## config.mk

```make
export PLATFORM = asap7
export DESIGN_NAME = alu_sequencer
export DESIGN_NICKNAME = d
export VERILOG_FILES = /design/src/rtl/alu_sequencer.sv
export SDC_FILE = /design/constraint.sdc
export NUM_CORES = 1
export LEC_CHECK = 0
export BUFFER_PORTS_ARGS = -buffer_cell BUFx2_ASAP7_75t_R
export CAP_MARGIN = 40
export CORE_UTILIZATION = 40
export CORNER = WC
export CTS_CLUSTER_SIZE = 10
export DETAILED_ROUTE_END_ITERATION = 6
export GPL_ROUTABILITY_DRIVEN = 1
export HOLD_SLACK_MARGIN = 10.0
export PLACE_DENSITY_LB_ADDON = 0.08
export SLEW_MARGIN = 20
export SYNTH_ARGS = -nofsm -noshare
export SYNTH_HDL_FRONTEND = slang
export SYNTH_SLANG_ARGS = --single-unit
```

## constraint.sdc

```tcl
# times in ps, capacitances in fF
create_clock -name clk -period 340 [get_ports clk]
set_input_delay 34 -clock clk [delete_from_list [all_inputs] [get_ports clk]]
set_output_delay 34 -clock clk [all_outputs]
set_load 1 [all_outputs]
```

## src/rtl/alu_sequencer.sv

```systemverilog
// Single-issue sequencer for the 8-bit ALU result mux: accepts one instruction,
// holds the mux select for HOLD_CYCLES, captures the result into acc/breg.
module alu_sequencer #(
    parameter int HOLD_CYCLES = 1
) (
    input  logic       clk,
    input  logic       reset,
    input  logic       instr_valid,
    output logic       instr_ready,
    input  logic [3:0] instr_op,
    input  logic       instr_load,
    input  logic [7:0] instr_imm,
    output logic [3:0] alu_sel,
    output logic       alu_en,
    output logic [7:0] load_val,
    input  logic [7:0] alu_data,
    output logic [7:0] acc,
    output logic [7:0] breg,
    output logic       flag_zero,
    output logic       done,
    output logic       busy,
    output logic [7:0] retired
);

    typedef enum logic [1:0] {
        S_IDLE    = 2'd0,
        S_ISSUE   = 2'd1,
        S_CAPTURE = 2'd2,
        S_DONE    = 2'd3
    } state_t;

    localparam logic [3:0] HOLD_INIT = 4'(HOLD_CYCLES - 1);

    state_t     state_q, state_d;
    logic [3:0] cnt_q, cnt_d;
    logic [3:0] sel_q, sel_d;
    logic       en_q, en_d;
    logic [7:0] lv_q, lv_d;
    logic [7:0] acc_q, acc_d;
    logic [7:0] breg_q, breg_d;
    logic       zero_q, zero_d;
    logic       done_q, done_d;
    logic       busy_q, busy_d;
    logic       ready_q, ready_d;
    logic [7:0] ret_q, ret_d;

    // Next-state and next-output computation for the issue/capture sequence.
    always_comb begin
        state_d = state_q;
        cnt_d   = cnt_q;
        sel_d   = sel_q;
        en_d    = en_q;
        lv_d    = lv_q;
        acc_d   = acc_q;
        breg_d  = breg_q;
        zero_d  = zero_q;
        done_d  = 1'b0;
        ret_d   = ret_q;
        case (state_q)
            S_IDLE: begin
                if (instr_valid) begin
                    sel_d   = instr_op;
                    en_d    = ~instr_load;
                    lv_d    = instr_imm;
                    cnt_d   = HOLD_INIT;
                    state_d = S_ISSUE;
                end else begin
                    state_d = S_IDLE;
                end
            end
            S_ISSUE: begin
                if (cnt_q == 4'd0) begin
                    state_d = S_CAPTURE;
                end else begin
                    cnt_d = cnt_q - 4'd1;
                end
            end
            S_CAPTURE: begin
                acc_d = alu_data;
                // en_q still reflects ~load here; STO (1110) and SWP (1111) move acc into breg.
                if (en_q && (sel_q[3:1] == 3'b111)) begin
                    breg_d = acc_q;
                end else begin
                    breg_d = breg_q;
                end
                zero_d  = (alu_data == 8'h00);
                done_d  = 1'b1;
                ret_d   = ret_q + 8'd1;
                en_d    = 1'b0;
                state_d = S_DONE;
            end
            S_DONE: begin
                state_d = S_IDLE;
            end
            default: begin
                state_d = S_IDLE;
            end
        endcase
        busy_d  = (state_d != S_IDLE);
        ready_d = (state_d == S_IDLE);
    end

    // State and output registers with synchronous reset.
    always_ff @(posedge clk) begin
        if (reset) begin
            state_q <= S_IDLE;
            cnt_q   <= 4'd0;
            sel_q   <= 4'd0;
            en_q    <= 1'b0;
            lv_q    <= 8'h00;
            acc_q   <= 8'h00;
            breg_q  <= 8'h00;
            zero_q  <= 1'b0;
            done_q  <= 1'b0;
            busy_q  <= 1'b0;
            ready_q <= 1'b1;
            ret_q   <= 8'h00;
        end else begin
            state_q <= state_d;
            cnt_q   <= cnt_d;
            sel_q   <= sel_d;
            en_q    <= en_d;
            lv_q    <= lv_d;
            acc_q   <= acc_d;
            breg_q  <= breg_d;
            zero_q  <= zero_d;
            done_q  <= done_d;
            busy_q  <= busy_d;
            ready_q <= ready_d;
            ret_q   <= ret_d;
        end
    end

    assign instr_ready = ready_q;
    assign alu_sel     = sel_q;
    assign alu_en      = en_q;
    assign load_val    = lv_q;
    assign acc         = acc_q;
    assign breg        = breg_q;
    assign flag_zero   = zero_q;
    assign done        = done_q;
    assign busy        = busy_q;
    assign retired     = ret_q;

endmodule

```

==> qor.txt, run 1 <==
Status = finished, final reports clean
Switching share of power = 25.9%
Maximum frequency from static timing analysis = 3050 MHz
Fin nets = 350
Netlist area before placement = 32.6 µm²
Worst Setup End Kind = register
Leading area contributor after synthesis = DFFHQNx1_ASAP7_75t_R
Sinks on Clock Net = 47
Most common library cell in the layout ignoring fill and taps = BUFx2_ASAP7_75t_R
Wire length on M3 = 270 µm
Count of placed standard cells including taps = 366
Die Wd = 11.0 µm
Die height = 11.0 µm
Endpoints failing setup = 0
M4 routed WL = 41 µm
Routed wirelength normalized by instance count = 1.50 µm
Warnings from Yosys = 1
Unrepaired setup endpoints after global routing = false
Fin cells = 393
Classification of the worst-slack hold path = in -> reg
FP Rows = 33
Count of port buffers added during placement = 64
Remaining global-route overflow = 0
Number of DRC markers after the initial detailed-route iteration = 61
Hold Worst Slack = 15.6 ps
Max IR drop VDD = 0.00194 V
Flop pwr share = 54.8%
Number of global-route vias before repair = 2192
Final cycle utilization of the critical path = 96.5%
CTS H-tree lvls = 2
Max Root-Sink Buffers = 2
Commonest cells after routing, fill and taps aside = 103 x BUFx2_ASAP7_75t_R, 49 x INVx1_ASAP7_75t_R, 47 x DFFHQNx1_ASAP7_75t_R
Antenna diode instance count = 0
Number of cells produced by synthesis = 262
Boundary Pins = 65
Routed via count divided by cell count = 5.68
Relative contribution of combinational cells to total power = 21.7%
Wire length on M2 = 241 µm
Global placer's final weighted congestion = 0.512
Ratio of cells with drive above 1 in the final layout = 52.0%
Total of flip-flops plus latches after synthesis = 47
Die outline area = 121 µm²
Syn Nets = 286
Total design power = 261 µW
Max-Slew Margin vs Limit = 74.2%
Area fraction of the dominant cell type after synthesis = 42.1%
Mean Syn Cell Area = 0.124 µm²
Ranking of synthesized cells by area = DFFHQNx1_ASAP7_75t_R 42%, OA211x2_ASAP7_75t_R 11%, BUFx2_ASAP7_75t_R 7.6%, INVx1_ASAP7_75t_R 6.6%, BUFx6f_ASAP7_75t_R 4.0%
Data required time at the worst endpoint = 402 ps
Final critical-path required period = 328 ps
Routed WL = 588 µm
Area inside the core boundary = 79.9 µm²
Top layer reached by signal wires = M5
Pins over their slew limit = 0
Actual transition at the worst max-transition pin = 82.7 ps
Power density over the cells = 6750 nW/µm²
Power share of the clock group = 23.4%
Part of the Yosys area used for sequential elements = 42.1%
Leakage = 518 nW
Startpoint class of the critical path = register
Layout-stage area growth over the synthesis result = 18.9%
DR vias = 2232
Worst-skew pair later-pin latency = 82 ps
Arrival time reported for the critical path endpoint = 390 ps
Worst setup path category = reg -> reg
DRC violations left = 0
GR Util All Layers = 5.99%
TritonCTS buffer count = 5
Initial DRT Pass Iterations = 2
HPWL after detailed placement = 435 µm
Internal power summed over all cells = 193 µW
TritonCTS clock tree = built
Biggest fanout along the worst timing path = 16
Number of fill cells in the layout = 445
Initial Util = 40.8%
Count of different cell masters after synthesis = 27
Final hold violation count = 0
Max-cap violations = 0
Largest net degree at the start of global routing = 26
Clock root buffer = BUFx2_ASAP7_75t_R
Clk pin slew, worst setup/hold paths = 62 ps
Switch Pwr = 67.6 µW
Max Clock Skew = 7.32 ps
Post-DRT Antenna Nets = 0
Wire length of the first global-routing pass = 957 µm
==> repair_timing <==
| item | in CTS | in global routing |
|---|---|---|
| hold endpoints to repair | 15 | 0 |
| setup endpoints to repair | 0 | 21 |
| gates resized for setup | 0 | 3 |
| setup buffers | 0 | 8 |
| hold buffers | 11 | 0 |
==> worst paths after layout <==
| kind | startpoint | to | slack, ps | cells past startpoint |
|---|---|---|---|---|
| max | alu_sel[3] | breg[0] | 12 | 5 |
| min | instr_valid | state_q[0] | 16 | 4 |
| max reg2reg | alu_sel[3] | breg[0] | 12 | 5 |
| min reg2reg | retired[6] | retired[7] | 100 | 2 |
==> per-stage QoR <==
stage          setup TNS, ps  instance area (µm²)  util [%]  setup slack, ps
2_1_floorplan          -24.0                 32.6         -            -10.1
3_3_place_gp               0                 36.5      45.7             12.5
3_5_place_dp               0                 36.5      45.7             12.0
4_1_cts                    0                 38.0      47.6             4.86
5_1_grt                    0                 38.7      48.4            0.718
6_report                   0                 38.7      48.4             11.8
==> flip-flops by register name (all words and copies together), names as in the netlist <==
name / flops
busy: 1
instr_ready: 1
done: 1
state_q: 2
alu_en: 1
acc: 8
alu_sel: 4
flag_zero: 1
cnt_q: 4
retired: 8
breg: 8
load_val: 8
==> metal layers <==
layer,track usage (%),vias up
M1,-,940
M6,0,0
M5,2.42,0
M7,0,-
M3,11.5,116
M4,2.27,46
M2,13.2,1130
==> synthesized netlist by cell type <==
| library cell | instances |
|---|---|
| OAI21x1_ASAP7_75t_R | 5 |
| INVx3_ASAP7_75t_R | 3 |
| OA31x2_ASAP7_75t_R | 1 |
| XNOR2x2_ASAP7_75t_R | 3 |
| OR5x1_ASAP7_75t_R | 1 |
| BUFx6f_ASAP7_75t_R | 9 |
| BUFx4f_ASAP7_75t_R | 1 |
| OA211x2_ASAP7_75t_R | 30 |
| OR2x2_ASAP7_75t_R | 15 |
| OR3x1_ASAP7_75t_R | 4 |
| INVx1_ASAP7_75t_R | 49 |
| BUFx2_ASAP7_75t_R | 34 |
| NOR2x1_ASAP7_75t_R | 4 |
| NAND2x1_ASAP7_75t_R | 13 |
| AND3x1_ASAP7_75t_R | 5 |
| BUFx12f_ASAP7_75t_R | 1 |
| AO22x1_ASAP7_75t_R | 1 |
| AND2x2_ASAP7_75t_R | 6 |
| AND4x1_ASAP7_75t_R | 1 |
| DFFHQNx1_ASAP7_75t_R | 47 |
| NAND3x2_ASAP7_75t_R | 1 |
| AND5x1_ASAP7_75t_R | 2 |
| OR4x1_ASAP7_75t_R | 7 |
| AOI21x1_ASAP7_75t_R | 4 |
| BUFx3_ASAP7_75t_R | 1 |
| AO21x1_ASAP7_75t_R | 12 |
| AO32x1_ASAP7_75t_R | 2 |
==> cells by family after synthesis <==
logic type	synth area share, %
buffers and inverters	20.3
xor gates and xnor gates	1.48
DFF	42.1
and+or+nand+nor	17.1
AOI/OAI and AO/OA	19.0
==> worst max-delay path: stages (launching register included) <==
cell and delay [ps]:
DFFHQNx1_ASAP7_75t_R 95, OR4x1_ASAP7_75t_R 61, OR3x1_ASAP7_75t_R 50, BUFx6f_ASAP7_75t_R 39
NAND2x1_ASAP7_75t_R 20, OA211x2_ASAP7_75t_R 41
==> area by class of cell <==
class                      count  area, µm²  share of cell area, %
sequential                    47       13.7                   35.4
multi-input combinational    117       12.2                   31.6
timing repair buffer         103       7.80                   20.2
inverter                      52       2.36                   6.10
tap                           66       1.92                   4.97
clock buffer                   8      0.671                   1.73
==> power by group through the flow <==
stage                     clock network, mW  registers [mW]  logic, mW
after floorplan                           0           0.149     0.0424
after detailed placement                  0           0.149     0.0533
after global placement                    0           0.149     0.0531
after global routing                 0.0662           0.144     0.0605
final                                0.0612           0.143     0.0568
after CTS                            0.0629           0.143     0.0551
No activity file was read; power rests on OpenSTA's default activity.
==> run 2: changes to the inputs <==
CORE_UTILIZATION = 42   (was 40)
==> run 2 against run 1 <==
Effect of this change: die area shrank 3.9%; via count is essentially flat; critical endpoint is now breg[6]; combinational power fell by 0.9%; final cell count is 1.5% lower; non-clock buffer count is 4 lower; global-route usage is 0.25 points higher; first-iteration DRC count fell by 39%; clock power increased by 6.2%; largest power group unchanged; sequential share of layout area rose by 0.24 points.
==> qor.txt, run 2 (synthesis results as in run 1) <==
CTS H-tree lvls = 2 (unchanged)
Initial Util = 43.1% (+2.3 points)
Max-cap violations = 0 (unchanged)
Hold wc startpoint = instr_valid
WHS Path Cells = 4 (unchanged)
Die Wd = 10.8 µm (-2.0%)
Number of DRC markers after the initial detailed-route iteration = 37 (-39%)
Status = finished, final reports clean
M4 routed WL = 46 µm (+12%)
Biggest fanout along the worst timing path = 16 (unchanged)
Largest net degree at the start of global routing = 23 (-12%)
Area inside the core boundary = 75.6 µm² (-5.4%)
Maximum frequency from static timing analysis = 3010 MHz (-1.4%)
Sinks on Clock Net = 47 (unchanged)
TritonCTS clock tree = built
Total design power = 265 µW (+1.4%)
FP Rows = 32 (-3.0%)
Number of global-route vias before repair = 2180 (-0.55%)
Commonest cells after routing, fill and taps aside = 99 x BUFx2_ASAP7_75t_R, 47 x INVx1_ASAP7_75t_R, 47 x DFFHQNx1_ASAP7_75t_R
Max Root-Sink Buffers = 2 (unchanged)
Post-DRT Antenna Nets = 0 (unchanged)
Depth of the worst register-to-register path = 5 (unchanged)
Routed WL = 582 µm (-1.0%)
Power density over the cells = 6890 nW/µm² (+2.1%)
Initial DRT Pass Iterations = 4 (+2)
Final standard cell utilization of the core = 50.8% (+2.4 points)
DR vias = 2231 (-0.045%)
DRC violations left = 0 (unchanged)
Routed wirelength normalized by instance count = 1.50 µm (+0.51%)
Worst Hold Path EP = state_q[0]
Wire length on M3 = 247 µm (-8.5%)
Max-Slew Margin vs Limit = 68.8% (-5.4 points)
Fin nets = 346 (-1.1%)
Layout-stage area growth over the synthesis result = 18.0%
Routed via count divided by cell count = 5.76 (+1.5%)
Worst Setup End Kind = register
Clock root buffer = BUFx2_ASAP7_75t_R
Reg2Reg Launch Point = alu_sel[1]
Startpoint class of the critical path = register
Top layer reached by signal wires = M5
Die outline area = 117 µm² (-3.9%)
Wire length on M2 = 241 µm (unchanged)
Data required time at the worst endpoint = 401 ps (about the same)
Final hold violation count = 0 (unchanged)
Endpoints failing setup = 0 (unchanged)
Actual transition at the worst max-transition pin = 99.9 ps (+17.2 ps)
Wire length of the first global-routing pass = 919 µm (-4.0%)
Remaining global-route overflow = 0 (unchanged)
Global placer's final weighted congestion = 0.516 (+0.82%)
Number of fill cells in the layout = 415 (-6.7%)
TritonCTS buffer count = 5 (unchanged)
Die height = 10.8 µm (-2.0%)
Ratio of cells with drive above 1 in the final layout = 52.0% (about the same)
GR Util All Layers = 6.24% (+0.25 points)
Worst-skew pair later-pin latency = 81 ps (about the same)
Final critical-path required period = 333 ps (+4.60 ps)
Clk pin slew, worst setup/hold paths = 63 ps (about the same)
Max IR drop VDD = 0.00181 V (-7.2%)
Pins over their slew limit = 0 (unchanged)
Unrepaired setup endpoints after global routing = true
HPWL after detailed placement = 429 µm (-1.5%)
Boundary Pins = 65 (unchanged)
Count of port buffers added during placement = 64 (unchanged)
Classification of the worst-slack hold path = in -> reg
Arrival time reported for the critical path endpoint = 393 ps (+3 ps)
Antenna diode instance count = 0 (unchanged)
Worst setup path category = reg -> reg
Max Clock Skew = 7.62 ps (+0.303 ps)
Worst r2r dst = breg[6]
Leakage = 517 nW (-0.35%)
Worst-case register-to-register setup slack = 7 ps (-5 ps)
Most common library cell in the layout ignoring fill and taps = BUFx2_ASAP7_75t_R
Final cycle utilization of the critical path = 97.9% (+1.4 points)
==> run 2: cell count changes in the layout (fill, tap and decap cells not counted), sizes merged <==
cell and change:
BUF -4
==> run 2: area by class of cell <==
cell class	instances	area [µm²]	share of cell area, %
Sequential cell	47	13.7	35.7
Inverter	52	2.39	6.22
Multi-Input combinational cell	117	12.2	31.8
Tap cell	64	1.87	4.86
Clock buffer	8	0.714	1.86
Timing Repair Buffer	99	7.52	19.6
==> run 2: worst max-delay path by stage <==
stage	cells after the start	slack (ps)	to	from
after global placement	4	8	retired[3]	state_q[0]
after CTS	6	3	cnt_q[2]	state_q[1]
after floorplan	7	-10	breg[6]	alu_sel[2]
after detailed placement	4	6	retired[3]	state_q[0]
after global routing	5	-2	breg[4]	alu_sel[1]
final	5	7	breg[6]	alu_sel[1]
==> run 2: power by group <==
group	switching [mW]	internal, mW
Clock	0.0390	0.0259
Combinational	0.0253	0.0306
Sequential	0.00340	0.140
Total	0.0678	0.197
==> run 2: per-layer routing <==
metal  GRT usage (%)  vias up
M7                 0        -
M6                 0        0
M5              2.81        0
M4              2.64       47
M3              11.4       97
M2              13.9     1155
M1                 -      932
==> run 2: critical path: stages (launching register included) <==
cell	delay [ps]
DFFHQNx1_ASAP7_75t_R	96
OR4x1_ASAP7_75t_R	63
OR3x1_ASAP7_75t_R	49
BUFx6f_ASAP7_75t_R	39
NAND2x1_ASAP7_75t_R	20
OA211x2_ASAP7_75t_R	40
==> run 2: timing repair <==
| item | in CTS | in global routing |
|---|---|---|
| endpoints found under the hold margin | 14 | 0 |
| gates resized for setup | 1 | 2 |
| setup buffers | 2 | 1 |
| hold buffers | 11 | 0 |
| pin swaps | 0 | 1 |
| setup endpoints to repair | 11 | 23 |
==> run 2: per-stage QoR <==
stage	setup WS [ps]	TNS, ps	std cells	hold slack [ps]	instance area, µm²
3_5_place_dp	5.67	0	366	81.1	36.6
6_report	7.22	0	387	14.8	38.4
2_1_floorplan	-10.1	-24.0	262	69.4	32.6
5_1_grt	-2.19	-7.35	387	11.6	38.4
3_3_place_gp	7.94	0	366	83.2	36.6
4_1_cts	2.91	0	387	10.7	38.4
==> run 3: changes to the inputs <==
CORE_UTILIZATION = 35   (was 42)
==> run 3 against run 2 <==
Effect of this change: largest power group unchanged; critical endpoint is now retired[7]; final area up 2.7%; sequential cell count did not move; routed wire length increased by 2.9%; critical path depth shrank 1.
==> qor.txt, run 3 (synthesis results as in run 1) <==
Routed via count divided by cell count = 5.63 (-2.4%)
Ratio of cells with drive above 1 in the final layout = 52.9% (+0.86 points)
Initial Util = 35.8% (-7.2 points)
Worst setup path category = reg -> reg
Cell type with the highest occurrence count on the critical path = OR4x1_ASAP7_75t_R
Hold wc startpoint = reset
Classification of the worst-slack hold path = in -> reg
Cell Chain, Critical Path = OR4x1, OR4x1, OR4x1, NAND2x1
Final critical-path required period = 329 ps (-3.70 ps)
Layout-stage area growth over the synthesis result = 21.3%
Cell area after layout = 39.5 µm² (+2.7%)
Count of buffering cells on the critical path with inverters included = 0 (-1)
Worst Setup End Kind = register
Routed WL = 599 µm (+2.9%)
Final standard cell utilization of the core = 43.5% (-7.4 points)
Maximum frequency from static timing analysis = 3040 MHz (+1.1%)
Remaining global-route overflow = 0 (unchanged)
Setup crit start = retired[5]
CTS H-tree lvls = 2 (unchanged)
Max IR drop VDD = 0.00195 V (+7.9%)
Initial DRT Pass Iterations = 3 (-1)
Status = finished, final reports clean
FP Rows = 35 (+9.4%)
Max Root-Sink Buffers = 2 (unchanged)
Die height = 11.6 µm (+7.8%)
Sinks on Clock Net = 47 (unchanged)
Leakage = 532 nW (+3.0%)
DR vias = 2257 (+1.2%)
Final hold violation count = 0 (unchanged)
Power density over the cells = 7230 nW/µm² (+4.9%)
Final cycle utilization of the critical path = 96.8% (-1.1 points)
Family with the most delay on the worst path = simple AND/OR/NAND/NOR gates
Routed wirelength normalized by instance count = 1.49 µm (-0.67%)
Endpoints failing setup = 0 (unchanged)
Post-DRT Antenna Nets = 0 (unchanged)
Commonest cells after routing, fill and taps aside = 104 x BUFx2_ASAP7_75t_R, 48 x INVx1_ASAP7_75t_R, 47 x DFFHQNx1_ASAP7_75t_R
Global placer's final weighted congestion = 0.509 (-1.3%)
Reg2Reg Launch Point = retired[5]
GR Util All Layers = 5.41% (-0.83 points)
Wire length of the first global-routing pass = 956 µm (+4.0%)
Biggest cell delay along the critical path = 94 ps (about the same)
Crit-path slowest cell = DFFHQNx1_ASAP7_75t_R
Pins over their slew limit = 0 (unchanged)
Most common library cell in the layout ignoring fill and taps = BUFx2_ASAP7_75t_R
Max Clock Skew = 9.72 ps (+2.10 ps)
Largest net degree at the start of global routing = 17 (-26%)
Fin nets = 354 (+2.3%)
Unrepaired setup endpoints after global routing = false
Number of global-route vias before repair = 2138 (-1.9%)
Die outline area = 136 µm² (+16%)
Number of DRC markers after the initial detailed-route iteration = 24 (-35%)
Clock root buffer = BUFx2_ASAP7_75t_R
TritonCTS clock tree = built
Boundary Pins = 65 (unchanged)
Actual transition at the worst max-transition pin = 76.4 ps (-23.5 ps)
Data required time at the worst endpoint = 402 ps (about the same)
Area inside the core boundary = 90.8 µm² (+20%)
Clk pin slew, worst setup/hold paths = 70 ps (+7 ps)
DRC violations left = 0 (unchanged)
HPWL after detailed placement = 454 µm (+5.9%)
Placed cell areas = 37.0 µm² (+0.92%)
Max-cap violations = 0 (unchanged)
Biggest fanout along the worst timing path = 4 (-12)
Antenna diode instance count = 0 (unchanged)
Arrival time reported for the critical path endpoint = 391 ps (-2 ps)
Die Wd = 11.6 µm (+7.8%)
Startpoint class of the critical path = register
Max-Slew Margin vs Limit = 76.1% (+7.3 points)
Number of fill cells in the layout = 509 (+23%)
Count of port buffers added during placement = 64 (unchanged)
Worst-skew pair later-pin latency = 85 ps (+4 ps)
TritonCTS buffer count = 5 (unchanged)
## run 3: cell count changes in the layout (fill, tap and decap cells not counted), sizes merged
cell | previous run | this run
BUF | 107 | 115
## run 3: cell type report
| type | instances | area, µm² | area share, % |
|---|---|---|---|
| well taps | 70 | 2.04 | 5.17 |
| repair buffers | 107 | 8.09 | 20.5 |
| inverters | 52 | 2.38 | 6.02 |
| multi-input cells | 117 | 12.2 | 31.0 |
| flip-flops and latches | 47 | 13.7 | 34.7 |
| clock buffers | 8 | 1.04 | 2.62 |
## run 3: per-layer routing
metal  up-vias  wire (µm)  track usage, %
M7           -          0               0
M6           0          0               0
M5           0         37            2.30
M4          51         43            2.04
M3         117        277            10.4
M2        1140        240            11.8
M1         949          -               -
## run 3: final timing paths
path	end	slack, ps	depth (start not counted)
hold / removal	retired[5]	16	4
setup reg to reg	retired[7]	11	4
setup / recovery	retired[7]	11	4
hold reg to reg	retired[7]	100	2
## run 3: what timing repair did
action,4_1_cts,5_1_grt
cloned,0,0
endpoints found under the setup margin,2,14
hold buffers,10,7
endpoints found under the hold margin,15,7
pin swaps,2,1
setup buffers,1,2
gates resized for setup,0,2
## run 3: per-stage QoR
stage / TNS, ps / hold slack [ps] / setup WS, ps / power, mW / instances
floorplan: -24.0 / 69.4 / -10.1 / 0.191 / 262
global placement: 0 / 92.3 / 12.9 / 0.204 / 373
detailed placement: 0 / 92.3 / 11.2 / 0.203 / 373
CTS: 0 / 12.2 / 0.243 / 0.287 / 392
global route: 0 / 10.7 / 1.14 / 0.295 / 401
finish: 0 / 16.4 / 10.9 / 0.285 / 401
## run 3: worst reg2reg max path, stage by stage (launching register included)
cell and delay, ps:
DFFHQNx1_ASAP7_75t_R 94, OR4x1_ASAP7_75t_R 62, OR4x1_ASAP7_75t_R 68, OR4x1_ASAP7_75t_R 63, NAND2x1_ASAP7_75t_R 18
## run 3: where the power goes
part           total [mW]  internal (mW)  switching, mW
registers           0.143          0.140        0.00300
clock network      0.0848         0.0432         0.0415
logic              0.0573         0.0311         0.0259
